## config.mk

```make
export PLATFORM = ihp-sg13g2
export DESIGN_NAME = regfile_wb_arbiter
export DESIGN_NICKNAME = d
export VERILOG_FILES = /design/src/rtl/regfile_wb_pkg.sv /design/src/rtl/regfile_wb_arbiter_fifo.sv /design/src/rtl/regfile_wb_arbiter.sv
export SDC_FILE = /design/constraint.sdc
export NUM_CORES = 1
export LEC_CHECK = 0
export BUFFER_PORTS_ARGS = -buffer_cell sg13g2_buf_1
export CAP_MARGIN = 25
export CORE_ASPECT_RATIO = 1.25
export CORE_MARGIN = 22
export CORE_UTILIZATION = 28
export DETAILED_ROUTE_END_ITERATION = 10
export GPL_TIMING_DRIVEN = 0
export SYNTH_ARGS = -nofsm -noshare
export SYNTH_HDL_FRONTEND = slang
export SYNTH_HIERARCHICAL = 1
export SYNTH_SLANG_ARGS = --single-unit
export TNS_END_PERCENT = 5
```

## constraint.sdc

```tcl
create_clock -name clk -period 3.8 [get_ports clk]
set_input_delay 0.19 -clock clk [delete_from_list [all_inputs] [get_ports clk]]
set_output_delay 0.19 -clock clk [all_outputs]
set_load 0.05 [all_outputs]
```

## src/rtl/regfile_wb_pkg.sv

```systemverilog
// Shared types for the register-file writeback arbiter.
// DATA_W / ADDR_W are the default write-port widths; wb_req_t is the entry
// stored in each source FIFO. The top's width parameters must match these.
package regfile_wb_pkg;
    localparam int DATA_W  = 32;
    localparam int ADDR_W  = 4;
    localparam int NUM_SRC = 2;

    typedef struct packed {
        logic [ADDR_W-1:0] addr;
        logic [DATA_W-1:0] data;
    } wb_req_t;
endpackage

```

## src/rtl/regfile_wb_arbiter_fifo.sv

```systemverilog
// wb_fifo: synchronous FIFO of wb_req_t for one writeback source.
// Ports: clk, rst (sync, active high), push/push_data, pop, head,
//        full, empty, entry_valid (per slot), entry_addr (per slot address).
// Pointers carry one extra wrap bit so full and empty are distinguishable.
// The caller only pops when not empty; a push while full is dropped.
module wb_fifo
    import regfile_wb_pkg::*;
#(
    parameter int DEPTH = 2
) (
    input  logic                          clk,
    input  logic                          rst,
    input  logic                          push,
    input  wb_req_t                       push_data,
    input  logic                          pop,
    output wb_req_t                       head,
    output logic                          full,
    output logic                          empty,
    output logic [DEPTH-1:0]              entry_valid,
    output logic [DEPTH-1:0][ADDR_W-1:0]  entry_addr
);
    localparam int PTR_W = $clog2(DEPTH);

    wb_req_t          mem [DEPTH];
    logic [PTR_W:0]   wr_ptr;
    logic [PTR_W:0]   rd_ptr;
    logic [PTR_W:0]   count;
    logic             push_en;

    assign count   = wr_ptr - rd_ptr;
    assign empty   = (wr_ptr == rd_ptr);
    assign full    = (count == (PTR_W+1)'(DEPTH));
    assign push_en = push && !full;
    assign head    = mem[rd_ptr[PTR_W-1:0]];

    always_ff @(posedge clk) begin
        if (rst) begin
            wr_ptr <= '0;
            rd_ptr <= '0;
        end else begin
            if (push_en) wr_ptr <= wr_ptr + 1'b1;
            if (pop)     rd_ptr <= rd_ptr + 1'b1;
        end
    end

    // Storage needs no reset: slots are only observed while marked valid.
    always_ff @(posedge clk) begin
        if (!rst && push_en) mem[wr_ptr[PTR_W-1:0]] <= push_data;
    end

    // A slot is live when its distance from the read pointer is below count.
    always_comb begin
        logic [PTR_W-1:0] offs;
        offs        = '0;
        entry_valid = '0;
        entry_addr  = '0;
        for (int k = 0; k < DEPTH; k++) begin
            offs           = PTR_W'(k) - rd_ptr[PTR_W-1:0];
            entry_valid[k] = ({1'b0, offs} < count);
            entry_addr[k]  = mem[k].addr;
        end
    end
endmodule

```

## src/rtl/regfile_wb_arbiter.sv

```systemverilog
// regfile_wb_arbiter: shares the register file write port (we3/wa3/wd3)
// between the vector ALU (source 0) and the load unit (source 1).
// Ports: clk, rst (sync, active high), s_valid/s_ready/s_addr/s_data per
//        source (flat, source i at slice i), we3/wa3/wd3 registered write
//        stage, pending (one bit per register with a queued or staged write),
//        conflict_cnt (only when WB_CONFLICT_CNT_EN is defined).
// Round robin only advances on contention, so a lone source never moves it.
module regfile_wb_arbiter #(
    parameter int DATA_W     = regfile_wb_pkg::DATA_W,
    parameter int ADDR_W     = regfile_wb_pkg::ADDR_W,
    parameter int FIFO_DEPTH = 2
) (
    input  logic                  clk,
    input  logic                  rst,
    input  logic [1:0]            s_valid,
    output logic [1:0]            s_ready,
    input  logic [2*ADDR_W-1:0]   s_addr,
    input  logic [2*DATA_W-1:0]   s_data,
    output logic                  we3,
    output logic [ADDR_W-1:0]     wa3,
    output logic [DATA_W-1:0]     wd3,
    output logic [2**ADDR_W-1:0]  pending
`ifdef WB_CONFLICT_CNT_EN
   ,output logic [15:0]           conflict_cnt
`endif
);
    import regfile_wb_pkg::*;

    wb_req_t                             req   [NUM_SRC];
    wb_req_t                             head  [NUM_SRC];
    logic [FIFO_DEPTH-1:0]               ev    [NUM_SRC];
    logic [FIFO_DEPTH-1:0][ADDR_W-1:0]   ea    [NUM_SRC];
    logic [NUM_SRC-1:0]                  full;
    logic [NUM_SRC-1:0]                  empty;
    logic [NUM_SRC-1:0]                  pop;
    logic [NUM_SRC-1:0]                  head_valid;
    logic                                gnt_valid;
    logic                                gnt_idx;
    logic                                contended;
    logic                                rr_ptr;

    for (genvar i = 0; i < NUM_SRC; i++) begin : g_src
        assign req[i] = {s_addr[i*ADDR_W +: ADDR_W], s_data[i*DATA_W +: DATA_W]};

        wb_fifo #(.DEPTH(FIFO_DEPTH)) u_fifo (
            .clk         (clk),
            .rst         (rst),
            .push        (s_valid[i]),
            .push_data   (req[i]),
            .pop         (pop[i]),
            .head        (head[i]),
            .full        (full[i]),
            .empty       (empty[i]),
            .entry_valid (ev[i]),
            .entry_addr  (ea[i])
        );
    end

    assign s_ready    = ~full;
    assign head_valid = ~empty;

    always_comb begin
        gnt_valid = |head_valid;
        contended = &head_valid;
        gnt_idx   = 1'b0;
        if (contended)          gnt_idx = rr_ptr;
        else if (head_valid[1]) gnt_idx = 1'b1;
        pop = '0;
        if (gnt_valid) pop[gnt_idx] = 1'b1;
    end

    always_ff @(posedge clk) begin
        if (rst) begin
            rr_ptr <= 1'b0;
            we3    <= 1'b0;
            wa3    <= '0;
            wd3    <= '0;
        end else begin
            if (contended) rr_ptr <= ~gnt_idx;
            we3 <= gnt_valid;
            if (gnt_valid) begin
                wa3 <= head[gnt_idx].addr;
                wd3 <= head[gnt_idx].data;
            end
        end
    end

    always_comb begin
        pending = '0;
        for (int i = 0; i < NUM_SRC; i++) begin
            for (int k = 0; k < FIFO_DEPTH; k++) begin
                if (ev[i][k]) pending[ea[i][k]] = 1'b1;
            end
        end
        if (we3) pending[wa3] = 1'b1;
    end

`ifdef WB_CONFLICT_CNT_EN
    always_ff @(posedge clk) begin
        if (rst)                                    conflict_cnt <= '0;
        else if (contended && conflict_cnt != 16'hFFFF) conflict_cnt <= conflict_cnt + 1'b1;
    end
`endif
endmodule

```

==> results of run 1 <==
[cell usage in the layout (no fill, tap or decap), types with 16 or more instances in the layout]
master and count:
nand2_1 16, buf_1 197, buf_16 22, dfrbpq_1 192, mux2_1 252, a21oi_1 16
and2_1 38, buf_8 45, a21o_1 36, dlygate4sd3_1 69, tiehi 192, nor3_1 20
inv_1 18, nor2_1 32
[sequential cells by signal (all words and copies together) (netlist names), named ones only]
| signal | count |
|---|---|
| wa3 | 4 |
| wd3 | 32 |
| g_src.u_fifo/rd_ptr | 4 |
| we3 | 1 |
| g_src.u_fifo/wr_ptr | 4 |
| g_src.u_fifo/mem | 144 |
| rr_ptr | 1 |
[cells in the mapped netlist (4+ instances only)]
master / number / area, um^2
nand2b_1: 6 / 54.43
nand2_1: 16 / 116.1
nand3_1: 14 / 127.0
and2_1: 38 / 344.7
buf_1: 25 / 181.4
inv_1: 18 / 97.98
mux2_1: 252 / 4572
a21o_1: 36 / 457.2
o21ai_1: 8 / 72.58
a21oi_1: 16 / 145.2
buf_16: 6 / 272.2
xnor2_1: 7 / 101.6
nor3_1: 20 / 181.4
nor2b_1: 12 / 108.9
buf_2: 6 / 54.43
nand3b_1: 7 / 88.91
xor2_1: 4 / 58.06
buf_4: 5 / 72.58
nand4_1: 13 / 141.5
dfrbpq_1: 192 / 9406
nor2_1: 32 / 232.2
buf_8: 12 / 283.0
or2_1: 6 / 54.43
a22oi_1: 13 / 141.0
[metal layers]
| metal | vias to the layer above | part of all wire, % | GRT usage (%) | routed length [um] |
|---|---|---|---|---|
| Metal1 | 3699 | - | - | - |
| Metal2 | 3075 | 56 | 16.29 | 22680 |
| Metal3 | 128 | 42 | 9.542 | 17220 |
| Metal4 | 0 | 2.3 | 0.004918 | 943 |
| Metal5 | - | 0 | 0 | 0 |
[worst max-delay path, delay by kind of cell, from the launching register on]
family	cells	cell delay, ns
buf+inv	4	0.91
compound gates	2	0.30
flops	1	0.26
mux	1	0.25
xor+xnor	1	0.17
simple gates	1	0.17
[worst max path at each step]
stage                  end  slack (ns)  cells past startpoint                       from
4_1_cts             wd3[2]        1.62                      9  g_src[0].u_fifo/wr_ptr[0]
5_1_grt             wd3[2]        1.46                      9  g_src[0].u_fifo/wr_ptr[0]
6_report            wd3[2]        1.64                      9  g_src[0].u_fifo/wr_ptr[0]
3_5_place_dp        wd3[2]        1.62                      9  g_src[0].u_fifo/wr_ptr[0]
3_3_place_gp       wd3[15]        2.08                      7  g_src[0].u_fifo/wr_ptr[0]
2_1_floorplan  pending[10]        2.19                      7  g_src[0].u_fifo/wr_ptr[0]
[area by class of cell]
type                    instances  area [um^2]  area share (%)
plain buffers                  54        863.7           3.780
clock buffers                  49         1504           6.582
inverters                      20        119.8          0.5241
multi-input cells             514         7189           31.46
flip-flops and latches        192         9406           41.16
tie cells                     192         1393           6.098
repair buffers                241         2375           10.39
[power by group]
part           switching [W]  internal (W)  total, W
combinational        0.00145       0.00143   0.00288
clock               0.000623       0.00125   0.00188
sequential          0.000311       0.00391   0.00422
[metrics by stage]
stage               hold slack (ns)  cell area (um^2)
finish                      0.03195             22850
global route               0.009327             22850
CTS                         0.01037             22820
detailed placement           0.3095             20220
global placement             0.3077             19910
floorplan                    0.2427             18970
[cell families after synthesis]
family	share of synthesized area, %
AO/OA/AOI/OAI	4.801
buffers and inverters	5.588
multiplexers	25.98
XOR/XNOR	0.9072
AND/OR/NAND/NOR	9.155
flip-flops	53.44
other	0.1237
[timing repair]
action,in CTS,in global routing
hold buffers,67,2
endpoints found under the hold margin,130,3
setup endpoints to repair,0,0
==> summary.md, run 1 <==
| Metric | Value |
|---|---|
| Status | `finished, violations left` |
| Failing checks | `fanout limit` |
| Setup Skew | `0.009874 ns` |
| Worst slew pin tran | `0.4916 ns` |
| Maximum capacitance violations | `0` |
| N_diodes | `0` |
| WL final | `40840 um` |
| Antenna violations before repair | `0` |
| Worst r2r src | `g_src[0].u_fifo/wr_ptr[0]` |
| Worst path slowest cell | `buf_1` |
| GR Overflow Total | `0` |
| Post-synth top flop | `dfrbpq_1` |
| Area growth from synthesis to layout | `29.84%` |
| Critical path type | `flop to flop` |
| Final hold vios | `0` |
| CP Cell Sequence | `xor2_1 > nor2_1 > o21ai_1 > buf_8 > buf_1 > buf_4 > buf_1 > mux2_1 > a21o_1` |
| RSZ-0062 raised after global routing | `false` |
| Reg2reg setup slack | `1.64 ns` |
| Vias/cell | `5.469` |
| Worst Hold Path Cells | `2` |
| Tapcell Cnt | `0` |
| Final Util | `36.94%` |
| LEAKAGE | `2593 nW` |
| Period utilisation layout | `a little under three fifths` |
| Post-route worst setup slack | `1.637 ns` |
| GRT Total Usage | `approximately 6.3%` |
| Arrival @ worst endpoint | `2.43 ns` |
| Number of global-route vias before repair | `7562` |
| Die Span Y | `324.3 um` |
| Hold Path Class | `input port to flop` |
| Hpwl dp | `32770 um` |
| Num rows | `73` |
| Mapped cell area | `17600 um^2` |
| CTS max path bufs | `3` |
| Starting Density | `~28%` |
| Clock root cell | `buf_8` |
| Clock buffer count from CTS | `49` |
| PwrDens | `just under 400 nW/um^2` |
| Largest net degree at the start of global routing | `17` |
| Non-filler cells, final | `between 1000 and 1500` |
| Minimum clock period | `2.163 ns` |
| Share of cells above drive strength 1 | `6.894%` |
| Die area | `86990 um^2` |
| Post-CTS Setup Inserts | `0` |
| Slew HR | `80.39%` |
| RD Place Congestion | `0.5273` |
| Worst r2r dst | `wd3[2]` |
| DP Worst Slack | `1.615 ns` |
| Crit-path max cell delay | `slightly below 0.3 ns` |
| Post-synthesis sequential area ratio | `53.44%` |
| Placed Instances | `1144` |
| DRC | `0` |
| Via count | `6902` |
| Max-fanout violation count | `1` |
| H-tree depth | `5` |
| Wire per inst | `32.36 um` |
| Post-synth cell types | `32` |
| Synth warnings | `5` |
| Fmax | `462.3 MHz` |
| Port bufs | `130` |
| Clock Latency Late Sink | `0.39 ns` |
| Sum of negative setup slack | `0 ns` |
| Core box area | `~62000 um^2` |
| Pwr Total | `0.008974 W` |
| Final nets | `1340` |
| First-pass GRT wire length | `59460 um` |
| Synth Register Bits | `192` |
| Synth Instances | `783` |
| Final setup violation count | `0` |
| Reg2Reg Depth | `9` |
| Crit path capture type | `flop` |
| Sink Count | `192` |
| Hold Path End | `g_src[1].u_fifo/mem[1][13]` |
| Post-Syn Area per Cell | `between 20 and 25 um^2` |
| DR iter-0 viols | `354` |
| DRT Pass-1 Iters | `4` |
| Max Slew Vio Count | `0` |
| Antenna-violating nets left | `0` |
| # IOs | `around 130` |
| CTS resizes | `0` |
| Worst hold start | `s_data[45]` |
| Fillers | `3843` |
| VDD IR-drop max | `between 5 and 6 mV` |
| Die Span X | `268.2 um` |
| Clock transition at the registers of the reported paths | `0.03 ns` |
| Crit path max fanout | `8` |
| CP startpoint kind | `flop` |
| CP Data Required Time | `4.07 ns` |
| CTS tree | `done` |
| Most frequent CP cell | `buf_1` |
Note: power is estimated with default switching activity, not from simulation.
==> run 2: changes to the inputs <==
==> constraint.sdc (replaced) <==
create_clock -name clk -period 2.2 [get_ports clk]
set_input_delay 0.11 -clock clk [delete_from_list [all_inputs] [get_ports clk]]
set_output_delay 0.11 -clock clk [all_outputs]
set_load 0.05 [all_outputs]
==> run 2 against run 1 <==
The flow still finishes with violations (fanout limit). Power up 73%. Final cell count up 0.40%. Clock skew down 0.00078 ns. First-iteration DRC count up 7.3%. Critical path type is now flop to output port. Largest cell class unchanged.
==> summary.md, run 2 (same netlist as run 1, synthesis figures left out) <==
| Metric | Value |
|---|---|
| Status | `finished, violations left` |
| Failing checks | `fanout limit` |
| Clock root cell | `buf_8` |
| Antenna-violating nets left | `0` |
| Commonest non-fill, non-tap cell in the layout | `mux2_1` |
| PwrDens | `676.3 nW/um^2` |
| Crit path capture type | `output port` |
| GRT Total Usage | `under 10%` |
| CP Cell Sequence | `xor2_1 > nor2_2 > a21oi_1 > nor2b_1 > nor2b_1 > a22oi_1 > nand2_1 > buf_1` |
| RSZ-0062 raised after global routing | `false` |
| Share of cells above drive strength 1 | `7.182%` |
| H-tree depth | `5` |
| Maximum capacitance violations | `0` |
| Sink Count | `192` |
| Reg power frac | `47.0%` |
| Clock transition at the registers of the reported paths | `roughly 0.030 ns` |
| Port bufs | `130` |
| Final nets | `1345` |
| Arrival @ worst endpoint | `1.90 ns` |
| Crit-path max cell delay | `0.26 ns` |
| Setup Skew | `around 0.0091 ns` |
| Final hold vios | `0` |
| LEAKAGE | `2588 nW` |
| WL final | `40920 um` |
| Number of global-route vias before repair | `7608` |
| Hold Worst Slack | `approximately 0.053 ns` |
| Clock buffer count from CTS | `49` |
| Starting Density | `28.45%` |
| Die Span X | `roughly 270 um` |
| Non-filler cells, final | `1267` |
| Sum of negative setup slack | `0 ns` |
| Wire per inst | `32.30 um` |
| Reg2reg setup slack | `0.20 ns` |
| Max reg flops | `144` |
| CTS tree | `done` |
| Most frequent CP cell | `nor2b_1` |
| Vias/cell | `approximately 5.5` |
| Max-fanout violation count | `1` |
| DR iter-0 viols | `380` |
| Area growth from synthesis to layout | `30.38%` |
| Core box area | `slightly above 60000 um^2` |
| Hpwl dp | `32770 um` |
| Die area | `86990 um^2` |
| Worst path slowest cell | `dfrbpq_1` |
| Antenna violations before repair | `0` |
| Commonest cells after routing, fill and taps aside | `mux2_1 (252), buf_1 (195), dfrbpq_1 (192), tiehi (192), dlygate4sd3_1 (74)` |
| Worst slew pin tran | `between 0.4 and 0.5 ns` |
| Max Slew Vio Count | `0` |
| Fmax | `slightly below 500 MHz` |
| Net Sw Frac | `26.57%` |
| RD Place Congestion | `0.5273` |
| Clock Latency Late Sink | `0.39 ns` |
| N_diodes | `0` |
| Combinational fraction of design power | `32.2%` |
| GR Overflow Total | `0` |
| CTS max path bufs | `3` |
| Via count | `6964` |
| P_sw | `0.004123 W` |
| Critical path type | `flop to output port` |
| Die Span Y | `324.3 um` |
| Hold Path Class | `input port to flop` |
| CP startpoint kind | `flop` |
| DRT Pass-1 Iters | `5` |
| Largest net degree at the start of global routing | `17` |
| First-pass GRT wire length | `59650 um` |
| VDD IR-drop max | `8.628 mV` |
| Num rows | `73` |
| Pint | `0.01139 W` |
| DRC | `0` |
| Minimum clock period | `2.015 ns` |
| Period utilisation layout | `around nine tenths` |
| Crit path max fanout | `7` |
| Final setup violation count | `0` |
| Slew HR | `81.22%` |
| CP Data Required Time | `about 2.1 ns` |
| Tapcell Cnt | `0` |
| Clock network power share | `20.9%` |
| Placed Instances | `~1100` |
| # IOs | `131` |
-- run 2: final timing paths --
check	start	endpoint	cells past startpoint
worst max-delay path	g_src[0].u_fifo/wr_ptr[0]	pending[4]	8
worst min-delay path	rst	g_src[1].u_fifo/rd_ptr[1]	3
worst max register to register	g_src[1].u_fifo/wr_ptr[0]	wd3[2]	10
worst min register to register	g_src[0].u_fifo/mem[0][18]	g_src[0].u_fifo/mem[0][18]	1
-- run 2: worst max-delay path, delay by kind of cell, from the launching register on --
kind	cells	cell delay, ns
AOI/OAI and AO/OA	2	0.28
and+or+nand+nor	4	0.58
buffers and inverters	1	0.22
DFF	1	0.26
xor gates and xnor gates	1	0.18
-- run 2: power by group through the flow --
stage               Combinational, W  Clock (W)  Sequential [W]
CTS                          0.00507    0.00329         0.00731
detailed placement           0.00494          0         0.00734
floorplan                    0.00342          0         0.00747
finish                       0.00500    0.00324         0.00729
global route                 0.00544    0.00345         0.00741
global placement             0.00470          0         0.00728
-- run 2: repair_timing --
item                       in CTS  in global routing
setup endpoints to repair       0                 14
setup buffers                   0                  0
resized for setup               0                  4
hold buffers                   74                  0
hold endpoints to repair      148                  0
-- run 2: metrics by stage --
| stage | power [W] | utilization, % | worst slack, ns | area, um^2 |
|---|---|---|---|---|
| final | 0.01552 | 37.10 | 0.1851 | 22950 |
| after global routing | 0.01630 | 37.10 | 0.01730 | 22950 |
| after CTS | 0.01567 | 37.07 | 0.01561 | 22930 |
| after detailed placement | 0.01228 | 32.69 | 0.01510 | 20220 |
| after global placement | 0.01198 | 32.20 | 0.4771 | 19910 |
| after floorplan | 0.01089 | - | 0.6749 | 18970 |
-- run 2: area by class of cell --
type                            count  area [um^2]
Buffer                             54        863.7
Clock buffer                       49         1504
Fill cell                        3839        38910
Inverter                           20        119.8
Multi-Input combinational cell    514         7200
Sequential cell                   192         9406
Tie cell                          192         1393
Timing Repair Buffer              246         2460
-- run 2: routing by layer --
layer   wire, um  global-route usage [%]  up-vias
Metal3     17200                   9.561      129
Metal2     23000                   16.31     3121
Metal1         -                       -     3712
Metal5        16                       0        -
Metal4       700                0.004918        2
